<file path="src/rtl/video_in_store_burst_if.sv">
// Bundles the pixel-FIFO, frame-address, Wishbone write-master and interrupt
// signals of video_in_store_burst; master is the store engine, slave is its surroundings.
interface video_in_store_burst_if #(
    parameter int CNT_W = 10
);
    logic [31:0]      frame_addr;
    logic             frame_addr_we;
    logic [31:0]      fifo_data;
    logic [CNT_W-1:0] fifo_count;
    logic             fifo_rd;
    logic             p_wb_CYC_O;
    logic             p_wb_STB_O;
    logic             p_wb_LOCK_O;
    logic             p_wb_WE_O;
    logic [3:0]       p_wb_SEL_O;
    logic [31:0]      p_wb_ADR_O;
    logic [31:0]      p_wb_DAT_O;
    logic             p_wb_ACK_I;
    logic             p_wb_ERR_I;
    logic             irq_frame;
    logic             irq_err;
    logic             busy;

    modport master (
        input  frame_addr, frame_addr_we, fifo_data, fifo_count, p_wb_ACK_I, p_wb_ERR_I,
        output fifo_rd, p_wb_CYC_O, p_wb_STB_O, p_wb_LOCK_O, p_wb_WE_O, p_wb_SEL_O,
               p_wb_ADR_O, p_wb_DAT_O, irq_frame, irq_err, busy
    );

    modport slave (
        output frame_addr, frame_addr_we, fifo_data, fifo_count, p_wb_ACK_I, p_wb_ERR_I,
        input  fifo_rd, p_wb_CYC_O, p_wb_STB_O, p_wb_LOCK_O, p_wb_WE_O, p_wb_SEL_O,
               p_wb_ADR_O, p_wb_DAT_O, irq_frame, irq_err, busy
    );
endinterface

</file>
<file path="src/rtl/video_in_store_burst.sv">
// Wishbone burst write master storing FIFO video words into a double-buffered frame buffer.
// A burst starts the cycle after enough words are queued; one word per ACK, the slave stalls via ACK.
module video_in_store_burst #(
    parameter int P_WIDTH      = 640,
    parameter int P_HEIGHT     = 480,
    parameter int PIX_PER_WORD = 4,
    parameter int BURST_LEN    = 16,
    parameter int CNT_W        = 10
) (
    input  logic                   clk,
    input  logic                   RST,
    video_in_store_burst_if.master bus
);
    localparam int FRAME_WORDS = P_WIDTH * P_HEIGHT / PIX_PER_WORD;
    localparam int WC_W        = $clog2(FRAME_WORDS + 1);
    localparam int BL_W        = $clog2(BURST_LEN + 1);

    typedef enum logic [1:0] {IDLE, WAIT_DATA, BURST, DONE} state_t;

    state_t           state;
    logic [31:0]      pending_addr;
    logic             pending_valid;
    logic [31:0]      active_base;
    logic [31:0]      adr;
    logic [WC_W-1:0]  word_cnt;
    logic [BL_W-1:0]  beats_left;
    logic             cyc;
    logic             irq_frame;
    logic             irq_err;
    logic [CNT_W-1:0] fifo_cnt;
    logic [31:0]      words_left;
    logic [31:0]      burst_n;
    logic             ack;
    logic             err;

    assign fifo_cnt   = bus.fifo_count;
    assign words_left = 32'(FRAME_WORDS) - 32'(word_cnt);
    assign burst_n    = (words_left < 32'(BURST_LEN)) ? words_left : 32'(BURST_LEN);

    // ERR takes priority over a simultaneous ACK; both are ignored outside a strobe.
    assign err = cyc & bus.p_wb_ERR_I;
    assign ack = cyc & bus.p_wb_ACK_I & ~bus.p_wb_ERR_I;

    always_ff @(posedge clk or posedge RST) begin
        if (RST) begin
            state         <= IDLE;
            pending_addr  <= '0;
            pending_valid <= 1'b0;
            active_base   <= '0;
            adr           <= '0;
            word_cnt      <= '0;
            beats_left    <= '0;
            cyc           <= 1'b0;
            irq_frame     <= 1'b0;
            irq_err       <= 1'b0;
        end else begin
            irq_frame <= 1'b0;
            irq_err   <= 1'b0;
            if (bus.frame_addr_we) begin
                pending_addr  <= bus.frame_addr;
                pending_valid <= 1'b1;
            end
            case (state)
                IDLE: begin
                    if (pending_valid) begin
                        active_base <= pending_addr;
                        if (!bus.frame_addr_we) pending_valid <= 1'b0;
                        word_cnt <= '0;
                        state    <= WAIT_DATA;
                    end
                end
                WAIT_DATA: begin
                    if (32'(fifo_cnt) >= burst_n) begin
                        cyc        <= 1'b1;
                        adr        <= active_base + (32'(word_cnt) << 2);
                        beats_left <= BL_W'(burst_n);
                        state      <= BURST;
                    end
                end
                BURST: begin
                    if (err) begin
                        cyc     <= 1'b0;
                        irq_err <= 1'b1;
                        state   <= IDLE;
                    end else if (ack) begin
                        word_cnt   <= word_cnt + 1'b1;
                        adr        <= adr + 32'd4;
                        beats_left <= beats_left - 1'b1;
                        if (beats_left == BL_W'(1)) begin
                            cyc <= 1'b0;
                            if (32'(word_cnt) + 32'd1 == 32'(FRAME_WORDS)) begin
                                irq_frame <= 1'b1;
                                state     <= DONE;
                            end else begin
                                state <= WAIT_DATA;
                            end
                        end
                    end
                end
                DONE:    state <= IDLE;
                default: state <= IDLE;
            endcase
        end
    end

    assign bus.p_wb_CYC_O  = cyc;
    assign bus.p_wb_STB_O  = cyc;
    assign bus.p_wb_LOCK_O = cyc;
    assign bus.p_wb_WE_O   = cyc;
    assign bus.p_wb_SEL_O  = 4'hF;
    assign bus.p_wb_ADR_O  = adr;
    assign bus.p_wb_DAT_O  = cyc ? bus.fifo_data : 32'd0;
    assign bus.fifo_rd     = ack;
    assign bus.irq_frame   = irq_frame;
    assign bus.irq_err     = irq_err;
    assign bus.busy        = (state != IDLE);
endmodule

</file>
<file path="src/flat_wrapper.sv">
// flat-port wrapper written by rule: the top's interface ports become plain ports
module video_in_store_burst_flat 
#(
    parameter int P_WIDTH      = 640,
    parameter int P_HEIGHT     = 480,
    parameter int PIX_PER_WORD = 4,
    parameter int BURST_LEN    = 16,
    parameter int CNT_W        = 10
)
  (clk, RST, bus_frame_addr, bus_frame_addr_we, bus_fifo_data, bus_fifo_count, bus_p_wb_ACK_I, bus_p_wb_ERR_I, bus_fifo_rd, bus_p_wb_CYC_O, bus_p_wb_STB_O, bus_p_wb_LOCK_O, bus_p_wb_WE_O, bus_p_wb_SEL_O, bus_p_wb_ADR_O, bus_p_wb_DAT_O, bus_irq_frame, bus_irq_err, bus_busy);
  video_in_store_burst_if #(.CNT_W(CNT_W)) bus_i ();
  input  logic clk;
  input  logic RST;
  input wire logic [$bits(bus_i.frame_addr)-1:0] bus_frame_addr;
  input wire logic [$bits(bus_i.frame_addr_we)-1:0] bus_frame_addr_we;
  input wire logic [$bits(bus_i.fifo_data)-1:0] bus_fifo_data;
  input wire logic [$bits(bus_i.fifo_count)-1:0] bus_fifo_count;
  input wire logic [$bits(bus_i.p_wb_ACK_I)-1:0] bus_p_wb_ACK_I;
  input wire logic [$bits(bus_i.p_wb_ERR_I)-1:0] bus_p_wb_ERR_I;
  output wire logic [$bits(bus_i.fifo_rd)-1:0] bus_fifo_rd;
  output wire logic [$bits(bus_i.p_wb_CYC_O)-1:0] bus_p_wb_CYC_O;
  output wire logic [$bits(bus_i.p_wb_STB_O)-1:0] bus_p_wb_STB_O;
  output wire logic [$bits(bus_i.p_wb_LOCK_O)-1:0] bus_p_wb_LOCK_O;
  output wire logic [$bits(bus_i.p_wb_WE_O)-1:0] bus_p_wb_WE_O;
  output wire logic [$bits(bus_i.p_wb_SEL_O)-1:0] bus_p_wb_SEL_O;
  output wire logic [$bits(bus_i.p_wb_ADR_O)-1:0] bus_p_wb_ADR_O;
  output wire logic [$bits(bus_i.p_wb_DAT_O)-1:0] bus_p_wb_DAT_O;
  output wire logic [$bits(bus_i.irq_frame)-1:0] bus_irq_frame;
  output wire logic [$bits(bus_i.irq_err)-1:0] bus_irq_err;
  output wire logic [$bits(bus_i.busy)-1:0] bus_busy;
  assign bus_i.frame_addr = bus_frame_addr;
  assign bus_i.frame_addr_we = bus_frame_addr_we;
  assign bus_i.fifo_data = bus_fifo_data;
  assign bus_i.fifo_count = bus_fifo_count;
  assign bus_i.p_wb_ACK_I = bus_p_wb_ACK_I;
  assign bus_i.p_wb_ERR_I = bus_p_wb_ERR_I;
  assign bus_fifo_rd = bus_i.fifo_rd;
  assign bus_p_wb_CYC_O = bus_i.p_wb_CYC_O;
  assign bus_p_wb_STB_O = bus_i.p_wb_STB_O;
  assign bus_p_wb_LOCK_O = bus_i.p_wb_LOCK_O;
  assign bus_p_wb_WE_O = bus_i.p_wb_WE_O;
  assign bus_p_wb_SEL_O = bus_i.p_wb_SEL_O;
  assign bus_p_wb_ADR_O = bus_i.p_wb_ADR_O;
  assign bus_p_wb_DAT_O = bus_i.p_wb_DAT_O;
  assign bus_irq_frame = bus_i.irq_frame;
  assign bus_irq_err = bus_i.irq_err;
  assign bus_busy = bus_i.busy;
  video_in_store_burst #(.P_WIDTH(P_WIDTH), .P_HEIGHT(P_HEIGHT), .PIX_PER_WORD(PIX_PER_WORD), .BURST_LEN(BURST_LEN), .CNT_W(CNT_W)) u_core (.clk(clk), .RST(RST), .bus(bus_i));
endmodule
</file>
<file path="config.mk">
export PLATFORM = ihp-sg13g2
export DESIGN_NAME = video_in_store_burst_flat
export DESIGN_NICKNAME = d
export VERILOG_FILES = /design/src/rtl/video_in_store_burst_if.sv /design/src/rtl/video_in_store_burst.sv /design/src/flat_wrapper.sv
export SDC_FILE = /design/constraint.sdc
export NUM_CORES = 1
export LEC_CHECK = 0
export BUFFER_PORTS_ARGS = -buffer_cell sg13g2_buf_1
export CORE_AREA = 35 35 200 203
export DETAILED_ROUTE_END_ITERATION = 8
export DIE_AREA = 0 0 235 238
export PLACE_DENSITY = 0.85
export SETUP_SLACK_MARGIN = 0.05
export SKIP_LAST_GASP = 1
export SLEW_MARGIN = 20
export SYNTH_ARGS = -nofsm -noshare
export SYNTH_HDL_FRONTEND = slang
export SYNTH_SLANG_ARGS = --single-unit
</file>
<file path="constraint.sdc">
create_clock -name clk -period 6.5 [get_ports clk]
set_input_delay 0.65 -clock clk [delete_from_list [all_inputs] [get_ports clk]]
set_output_delay 0.65 -clock clk [all_outputs]
set_load 0.05 [all_outputs]
</file>
# Yosys cells after proc, flatten, opt, wreduce, memory -nomap -nowiden
# Cells that the tools add are included.
[classes]
add_sub_neg = 6
order_cmp = 2
eq_ne = 11
n_mux = 37
bitwise = 4
reduce_logical = 9
[ops]
columns = ["op", "count"]
rows = [
  ["32-bit two-way mux", 5],
  ["32-bit one-hot mux with 2 select lines", 1],
  ["17-bit two-way mux", 3],
  ["17-bit one-hot mux with 2 select lines", 1],
  ["32-bit by 19-bit adder with 32-bit output", 1],
  ["32-bit by 3-bit adder with 32-bit output, second input constant", 1],
  ["32-bit by 17-bit == test with 1-bit output, second input constant", 1],
  ["10-bit by 32-bit greater-or-equal comparator with 1-bit output", 1],
  ["32-bit by 5-bit less-than comparator with 1-bit output, second input constant", 1],
  ["17-bit by 1-bit adder with 18-bit output, second input constant", 1],
  ["17-bit by 17-bit subtractor with 18-bit output, first input constant", 1],
  ["17-bit by 1-bit adder with 17-bit output, second input constant", 1],
  ["4-bit AND reduction", 4],
  ["1-bit two-way mux", 15],
  ["5-bit two-way mux", 3],
  ["2-bit two-way mux", 6],
  ["5-bit one-hot mux with 2 select lines", 1],
  ["2-bit one-hot mux with 4 select lines", 1],
  ["2-bit nonzero test", 3],
  ["5-bit by 1-bit == test with 1-bit output, second input constant", 1],
  ["5-bit by 1-bit subtractor with 5-bit output, second input constant", 1],
  ["2-bit == test, second input constant", 2],
  ["2-bit by 1-bit inequality test with 1-bit output, second input constant", 2],
  ["2-bit inequality test, second input constant", 2],
  ["8 further kinds", 10],
]
[totals]
reg_bits = 124
in_bits = 79
output_inout_bits = 76

# Depth between registers and ports, before layout
# Gate-level depths: netlist of run 1.
[depth]
word_depth = 7
depth_mapped = 14

# Least setup slack after synthesis of run 1
# OpenSTA, ideal clock, no wires.
[synth_path]
path_kind = "input to register"
from = "input bus_p_wb_ERR_I"
to = "register u_core.word_cnt[9]"
setup_ns = 0.130
arrival_ns = 1.996
required_ns = 6.370
path_slack_ns = 4.374
cell_stages = 12
path_buffers = 3
path_cell_list = "inv_1 -> and3_1 -> buf_1 -> and2_1 -> buf_1 -> nor2_1 -> buf_2 -> nor2_1 -> and3_1 -> nor2b_1 -> a21oi_1 -> nor3_1"
[synth_via]
elab_chain_len = 4
elab_cells_between_ends = 6
[synth_lines]
columns = ["item", "line", "rtl"]
rows = [
  ["start, declared", "flat_wrapper.sv:19", "input wire logic [$bits(bus_i.p_wb_ERR_I)-1:0] bus_p_wb_ERR_I;"],
  ["1-bit NOT", "video_in_store_burst.sv:42", "assign ack = cyc & bus.p_wb_ACK_I & ~bus.p_wb_ERR_I;"],
  ["1-bit bitwise AND", "video_in_store_burst.sv:42", ""],
  ["named net bus_fifo_rd", "flat_wrapper.sv:20", "output wire logic [$bits(bus_i.fifo_rd)-1:0] bus_fifo_rd;"],
  ["2-bit inequality test (no source line)", "-", ""],
  ["4-bit AND reduction (no source line)", "-", ""],
  ["end signal, assigned", "video_in_store_burst.sv:86", "word_cnt <= word_cnt + 1'b1;"],
  ["end, declared", "video_in_store_burst.sv:25", "logic [WC_W-1:0] word_cnt;"],
]
# The timed path passes the listed nets, and every way through them passes these cells.
# A chain may end at the register's enable or synchronous reset.

# Worst setup path after layout of run 1
[layout_path]
from = "register u_core.word_cnt[1]"
to = "register u_core.adr[27], in the netlist u_core.bus.p_wb_ADR_O[27]"
[layout_via]
elab_chain_len = 6
elab_cells_between_ends = 9
[layout_lines]
columns = ["item", "line", "rtl"]
rows = [
  ["17-bit by 17-bit subtractor with 18-bit output", "video_in_store_burst.sv:37", "assign words_left = 32'(FRAME_WORDS) - 32'(word_cnt);"],
  ["32-bit by 5-bit less-than comparator with 1-bit output", "video_in_store_burst.sv:38", "assign burst_n = (words_left < 32'(BURST_LEN)) ? words_left : 32'(BURST_LEN);"],
  ["32-bit two-way mux", "video_in_store_burst.sv:38", ""],
  ["10-bit by 32-bit greater-or-equal comparator with 1-bit output", "video_in_store_burst.sv:73", "if (32'(fifo_cnt) >= burst_n) begin"],
  ["2-bit by 1-bit inequality test with 1-bit output (no source line)", "-", ""],
  ["4-bit AND reduction (no source line)", "-", ""],
  ["end signal, assigned", "video_in_store_burst.sv:75", "adr <= active_base + (32'(word_cnt) << 2);"],
  ["end signal, assigned", "video_in_store_burst.sv:87", "adr <= adr + 32'd4;"],
  ["end, declared", "video_in_store_burst.sv:24", "logic [31:0] adr;"],
]
# Parallel ways exist; a longest one is shown, timed or not. The select of a mux whose other input is x is not followed.

==> run summary, run 1 <==
DR vias: 6524
Worst r2r src: u_core.word_cnt[1]
Initial core utilization: 49.66%
Setup_tns: 0 ns
Pre-CTS WS: 4.089 ns
Fin. Hold Viols: 0
Clock transition at the registers of the reported paths: 0.02 ns
Final WL: 30.39 mm
Mapped cell area: 13290 um2
Most used DFF post-synth: dfrbpq_1
Clock root cell: buf_8
Pre-antenna DRT Iters: 5
Via density: 6.409
Largest net degree at the start of global routing: 17
Chip width: 235 um
Initial DRC Count: 402
Die Y: 238 um
Synthesized flop and latch total: 124
Setup CP Type: flip-flop to flip-flop
WL Metal4: 1.235 mm
FP Rows: 43
Top Metal Used: Metal5
Fill count: 1391
Worst-path maximum fanout: 8
First-pass GRT wire length: 45.99 mm
Hold_ws: 0.2876 ns
Worst hold start: u_core.pending_addr[15]
Failing checks: fanout limit
Critical Path RT: 6.73 ns
Clock Tree Buf Depth: 3
Fin crit period: 2.499 ns
H-Tree Depth: 5
GRT Overall Usage: 7.090%
Fmax achieved: 400.2 MHz
Worst Tran Pin Value: 0.4480 ns
Count leader, synth: dfrbpq_1
Final nets: 1095
Slew headroom: 82.13%
Hold-fix buffers, CTS: 0
DR WL/cell: 29.85 um
RSZ-0062 raised after global routing: no
Fin crit share: 38.44%
Status: complete, but fails checks
Yosys warns: 1
Sequential share of the synthesized area: 45.71%
# clock sinks: 124
Synthesized instance count: 826
N_taps: 0
Post-cts resize count: 0
Final slew viol count: 0
Metal3 WL: 14.24 mm
CTS tree: done
Layout cell share with drive strength beyond 1: 5.305%
Crit. End Element: flip-flop
Area Growth Syn to Fin: 17.80%
CP startpoint: u_core.word_cnt[1]
Post-synth top cells: dfrbpq_1 (124), o21ai_1 (75), nand2_1 (61), mux2_1 (60), buf_1 (59)
Avg Cell Area, Syn: 16.09 um2
Pins over their fanout limit: 1
Post-CTS setup buffers: 0
Final setup viols: 0
Pwr Density: 236.6 nW/um2
Area of the core: 26760 um2
Die area: 55930 um2
Cts bufs inserted: 49
Antenna violations before repair: 0
Post-synth cell types: 33
Placer Congestion: 0.5957
Grt total ovfl: 0
Vias in the first global route: 6478
Worst min path class: flip-flop to flip-flop
Number of routed nets with antenna violations: 0
Worst VDD drop: 2.283 mV
Yosys top cell area share: 45.71%
Cell accounting for the most synthesized area: dfrbpq_1
IO Pins: 155
Diodes inserted: 0
Post-DP HPWL: 23.99 mm
Pleak: 800.7 nW
Setup ws final: 4.001 ns
# DRC: 0
Clk_skew: 0.01433 ns
IO Port Bufs: 150
Worst Setup Start Kind: flip-flop
Skew-Pair Late Insertion Delay: 0.37 ns
Max-cap viol count: 0
CP arrival: 2.72 ns
Ranking of synthesized cells by area: dfrbpq_1 (46%), mux2_1 (8.2%), o21ai_1 (5.1%)
Metal2 Wirelength: 14.89 mm
[report_power, final]
group	internal, mW	switching, mW
logic	0.379	0.758
registers	1.37	0.172
clock network	0.730	0.292
total	2.48	1.22
[worst max-delay path: stages, from the launching register on]
cell      delay, ns
dfrbpq_1       0.24
buf_1          0.17
a22oi_1        0.21
nor4_1         0.10
or4_1          0.31
a221oi_1       0.33
a221oi_1       0.26
o21ai_1        0.33
nor3_1         0.13
xnor2_1        0.14
a221oi_1       0.14
[per-layer routing]
metal | track usage [%] | vias up
Metal2 | 16.78 | 2979
Metal5 | 0 | -
Metal3 | 11.88 | 240
Metal1 | - | 3301
Metal4 | 0.1356 | 4
[worst paths after layout]
kind,to,slack [ns],cells after the start
max,u_core.bus.p_wb_ADR_O[27],4.00,10
min,u_core.active_base[15],0.29,2
max reg2reg,u_core.bus.p_wb_ADR_O[27],4.00,10
min reg2reg,u_core.active_base[15],0.29,2
max in group asynchronous,u_core.pending_addr[4],4.79,7
min in group asynchronous,u_core.pending_addr[26],0.51,2
[cell type report]
cell class | count | area, um2 | share of cell area [%]
Clock buffer | 49 | 1504 | 9.608
Clock inverter | 4 | 21.77 | 0.1391
Inverter | 42 | 228.6 | 1.460
Multi-Input combinational cell | 574 | 6193 | 39.56
Sequential cell | 124 | 6075 | 38.80
Tie cell | 4 | 29.03 | 0.1854
Timing Repair Buffer | 221 | 1604 | 10.25
[through the flow]
stage | std cells | util (%) | cell area, um2 | power, mW
2_1_floorplan | 829 | - | 13310 | 2.396
3_3_place_gp | 965 | 52.80 | 14130 | 2.642
3_5_place_dp | 965 | 52.80 | 14130 | 2.670
4_1_cts | 1018 | 58.50 | 15650 | 3.709
5_1_grt | 1018 | 58.50 | 15650 | 3.876
6_report | 1018 | 58.50 | 15650 | 3.703
[cell usage in the layout (no fill, tap or decap)]
cell type and instances:
a21o_1 16, a21oi_1 44, a221oi_1 17, a22oi_1 17, and2_1 49, and3_1 6, and4_1 4, buf_1 221
buf_16 16, buf_8 33, dfrbpq_1 124, inv_1 46, mux2_1 60, nand2_1 61, nand2b_1 8, nand3_1 27
nand3b_1 7, nand4_1 12, nor2_1 56, nor2_2 3, nor2b_1 6, nor3_1 19, nor3_2 1, nor4_1 15
nor4_2 1, o21ai_1 75, or2_1 8, or3_1 5, or4_1 3, tiehi 4, xnor2_1 43, xor2_1 11
[sequential cells by signal, indices dropped and copies added (netlist names)]
register / count
u_core.active_base: 32
u_core.beats_left: 5
u_core.bus.irq_err: 1
u_core.bus.irq_frame: 1
u_core.bus.p_wb_ADR_O: 32
u_core.bus.p_wb_CYC_O: 1
u_core.pending_addr: 32
u_core.pending_valid: 1
u_core.state: 2
u_core.word_cnt: 17
[kinds of logic (layout without fill, tap and decap cells)]
family / Yosys count / after routing / synth area share [%]
AO/OA/AOI/OAI: 169 / 169 / 12.90
XOR/XNOR: 54 / 54 / 5.899
buffers and inverters: 127 / 316 / 7.633
flip-flops: 124 / 124 / 45.71
multiplexers: 60 / 60 / 8.193
other: 1 / 4 / 0.05462
AND/OR/NAND/NOR: 291 / 291 / 19.61
(Power assumes the default switching activity.)
==> inputs of run 2 (changes only) <==
- PLACE_DENSITY: 0.85 -> 0.88
- clock period: 6.5 -> 2.28 ns (I/O delays scaled with it)
==> run 2 against run 1 <==
Against the previous run:
- the flow still finishes with violations (fanout limit)
- sequential share of layout area is 0.37 points lower
- total power grew to 2.9 times the previous value
- core utilization is 0.57 points higher
- sequential cell count stayed put
- clock skew is 0.0075 ns higher
- count of clock-buffer cells in the layout stayed put
- fmax is 18% higher
- worst hold slack worse by 0.25 ns
==> run summary, run 2 (same netlist as run 1, synthesis figures left out) <==
Clock root cell: buf_8 (unchanged)
FP Rows: 43 (unchanged)
Crit. End Element: flip-flop (unchanged)
Pins over their fanout limit: 1 (unchanged)
Critical Path RT: 2.51 ns (was 6.73 ns)
Failing checks: fanout limit (unchanged)
Final slew viol count: 0 (unchanged)
Clk_skew: 0.02181 ns (was 0.01433 ns)
IO Pins: 155 (unchanged)
Final WL: 30.73 mm (was 30.39 mm)
Worst-path maximum fanout: 7 (was 8)
Slew headroom: 85.25% (was 82.13%)
Final setup viols: 0 (unchanged)
Hold path cells: 2 (unchanged)
Commonest non-fill, non-tap cells in the layout: buf_1 (229), dfrbpq_1 (124), o21ai_1 (75), nand2_1 (61), mux2_1 (60) (was buf_1 (221), dfrbpq_1 (124), o21ai_1 (75), nand2_1 (61), mux2_1 (60))
Largest net degree at the start of global routing: 17 (unchanged)
Via density: 6.379 (was 6.409)
Hold EP: u_core.pending_addr[31] (was u_core.active_base[15])
Fin cells: 1033 (was 1018)
Vias in the first global route: 6527 (was 6478)
Cts bufs inserted: 49 (unchanged)
PnR Total Power: 10.58 mW (was 3.703 mW)
Pwr Density: 669.5 nW/um2 (was 236.6 nW/um2)
Pre-antenna DRT Iters: 6 (was 5)
DR vias: 6589 (was 6524)
Initial core utilization: 49.66% (unchanged)
Pleak: 802.6 nW (was 800.7 nW)
Fin crit share: 92.92% (was 38.44%)
Clock transition at the registers of the reported paths: 0.03 ns (was 0.02 ns)
Skew-Pair Late Insertion Delay: 0.37 ns (about the same)
# DRC: 0 (unchanged)
CTS tree: done (unchanged)
First-pass GRT wire length: 46.35 mm (was 45.99 mm)
Worst Tran Pin Value: 0.3697 ns (was 0.4480 ns)
Number of routed nets with antenna violations: 0 (unchanged)
Clock Tree Buf Depth: 3 (unchanged)
Worst reg2reg path depth: 12 (was 10)
Worst VDD drop: 8.942 mV (was 2.283 mV)
RSZ-0062 raised after global routing: no (unchanged)
Die area: 55930 um2 (unchanged)
GRT Overall Usage: 7.127% (was 7.090%)
Area of the core: 26760 um2 (unchanged)
Placed cells: 976 (was 965)
Setup_tns: 0 ns (unchanged)
Grt total ovfl: 0 (unchanged)
Reg2reg setup slack: 0.16 ns (was 4.00 ns)
Layout cell share with drive strength beyond 1: 5.808% (was 5.305%)
Fmax achieved: 472.0 MHz (was 400.2 MHz)
Status: complete, but fails checks (unchanged)
H-Tree Depth: 5 (unchanged)
Area Growth Syn to Fin: 18.95% (was 17.80%)
Setup CP Type: flip-flop to flip-flop (unchanged)
Worst Setup Start Kind: flip-flop (unchanged)
Commonest non-fill, non-tap cell in the layout: buf_1 (unchanged)
Fin crit period: 2.119 ns (was 2.499 ns)
Worst hold start: bus_frame_addr[31] (was u_core.pending_addr[15])
Initial DRC Count: 384 (was 402)
DR WL/cell: 29.75 um (was 29.85 um)
Chip width: 235 um (unchanged)
Worst r2r src: u_core.word_cnt[1] (unchanged)
Die Y: 238 um (unchanged)
Post-DP HPWL: 23.73 mm (was 23.99 mm)
# clock sinks: 124 (unchanged)
IO Port Bufs: 150 (unchanged)
Placer Congestion: 0.6203 (was 0.5957)
Worst flop-to-flop path endpoint: u_core.beats_left[0] (was u_core.bus.p_wb_ADR_O[27])
Worst min path class: input pin to flip-flop (was flip-flop to flip-flop)
Final nets: 1110 (was 1095)
Antenna violations before repair: 0 (unchanged)
Diodes inserted: 0 (unchanged)
Max-cap viol count: 0 (unchanged)
N_taps: 0 (unchanged)
Fin. Hold Viols: 0 (unchanged)
CP arrival: 2.35 ns (was 2.72 ns)
run 2: cell type report:
cell class	instances	area, um2
clock buffers	49	1504
clock inverters	4	21.77
fillers	1339	10950
inverters	42	230.4
multi-input cells	574	6200
flip-flops and latches	124	6075
tie cells	4	29.03
repair buffers	236	1747
run 2: where the power goes:
group | internal (mW) | total (mW) | switching [mW]
Combinational | 1.10 | 3.26 | 2.15
Sequential | 3.91 | 4.41 | 0.499
Clock | 2.08 | 2.92 | 0.838
Total | 7.09 | 10.6 | 3.49
run 2: metal layers:
layer   wire (um)  GRT usage, %  vias up
Metal1          -             -     3329
Metal2      13840         16.09     2963
Metal3      15360         12.56      279
Metal4       1457        0.1582       18
Metal5         72             0        -
run 2: how the worst max path moves through the flow:
| stage | endpoint | start | depth (start not counted) |
|---|---|---|---|
| 2_1_floorplan | u_core.bus.p_wb_ADR_O[26] | u_core.bus.p_wb_ADR_O[2] | 14 |
| 3_3_place_gp | u_core.bus.p_wb_ADR_O[29] | u_core.active_base[3] | 9 |
| 3_5_place_dp | u_core.bus.p_wb_ADR_O[27] | u_core.active_base[3] | 9 |
| 4_1_cts | u_core.bus.p_wb_ADR_O[8] | u_core.word_cnt[0] | 11 |
| 5_1_grt | u_core.beats_left[0] | u_core.word_cnt[1] | 12 |
| 6_report | u_core.beats_left[0] | u_core.word_cnt[1] | 12 |
run 2: stage by stage:
step / setup slack, ns / hold WS [ns] / util [%] / instance area [um2]
2_1_floorplan: 0.2258 / 0.2623 / - / 13310
3_3_place_gp: 0.3136 / 0.2795 / 53.12 / 14220
3_5_place_dp: 0.2524 / 0.2834 / 53.12 / 14220
4_1_cts: 0.2424 / 0.02729 / 58.82 / 15740
5_1_grt: 0.03282 / 0.001318 / 59.07 / 15810
6_report: 0.1614 / 0.04205 / 59.07 / 15810
run 2: what timing repair did:
| action | 4_1_cts | 5_1_grt |
|---|---|---|
| setup buffers | 0 | 1 |
| endpoints found under the setup margin | 0 | 7 |
| gates resized for setup | 0 | 1 |
| hold buffers | 0 | 3 |
| hold endpoints to repair | 0 | 3 |
run 2: critical path, cell delays in order (launching register included):
cell and delay (ns):
dfrbpq_1 0.21, buf_1 0.15, buf_1 0.16, o21ai_1 0.07, nor2_1 0.06, nor4_1 0.19
o21ai_1 0.16, a21o_1 0.16, a21oi_1 0.31, buf_1 0.23, buf_1 0.15, a221oi_1 0.06
a21oi_1 0.09
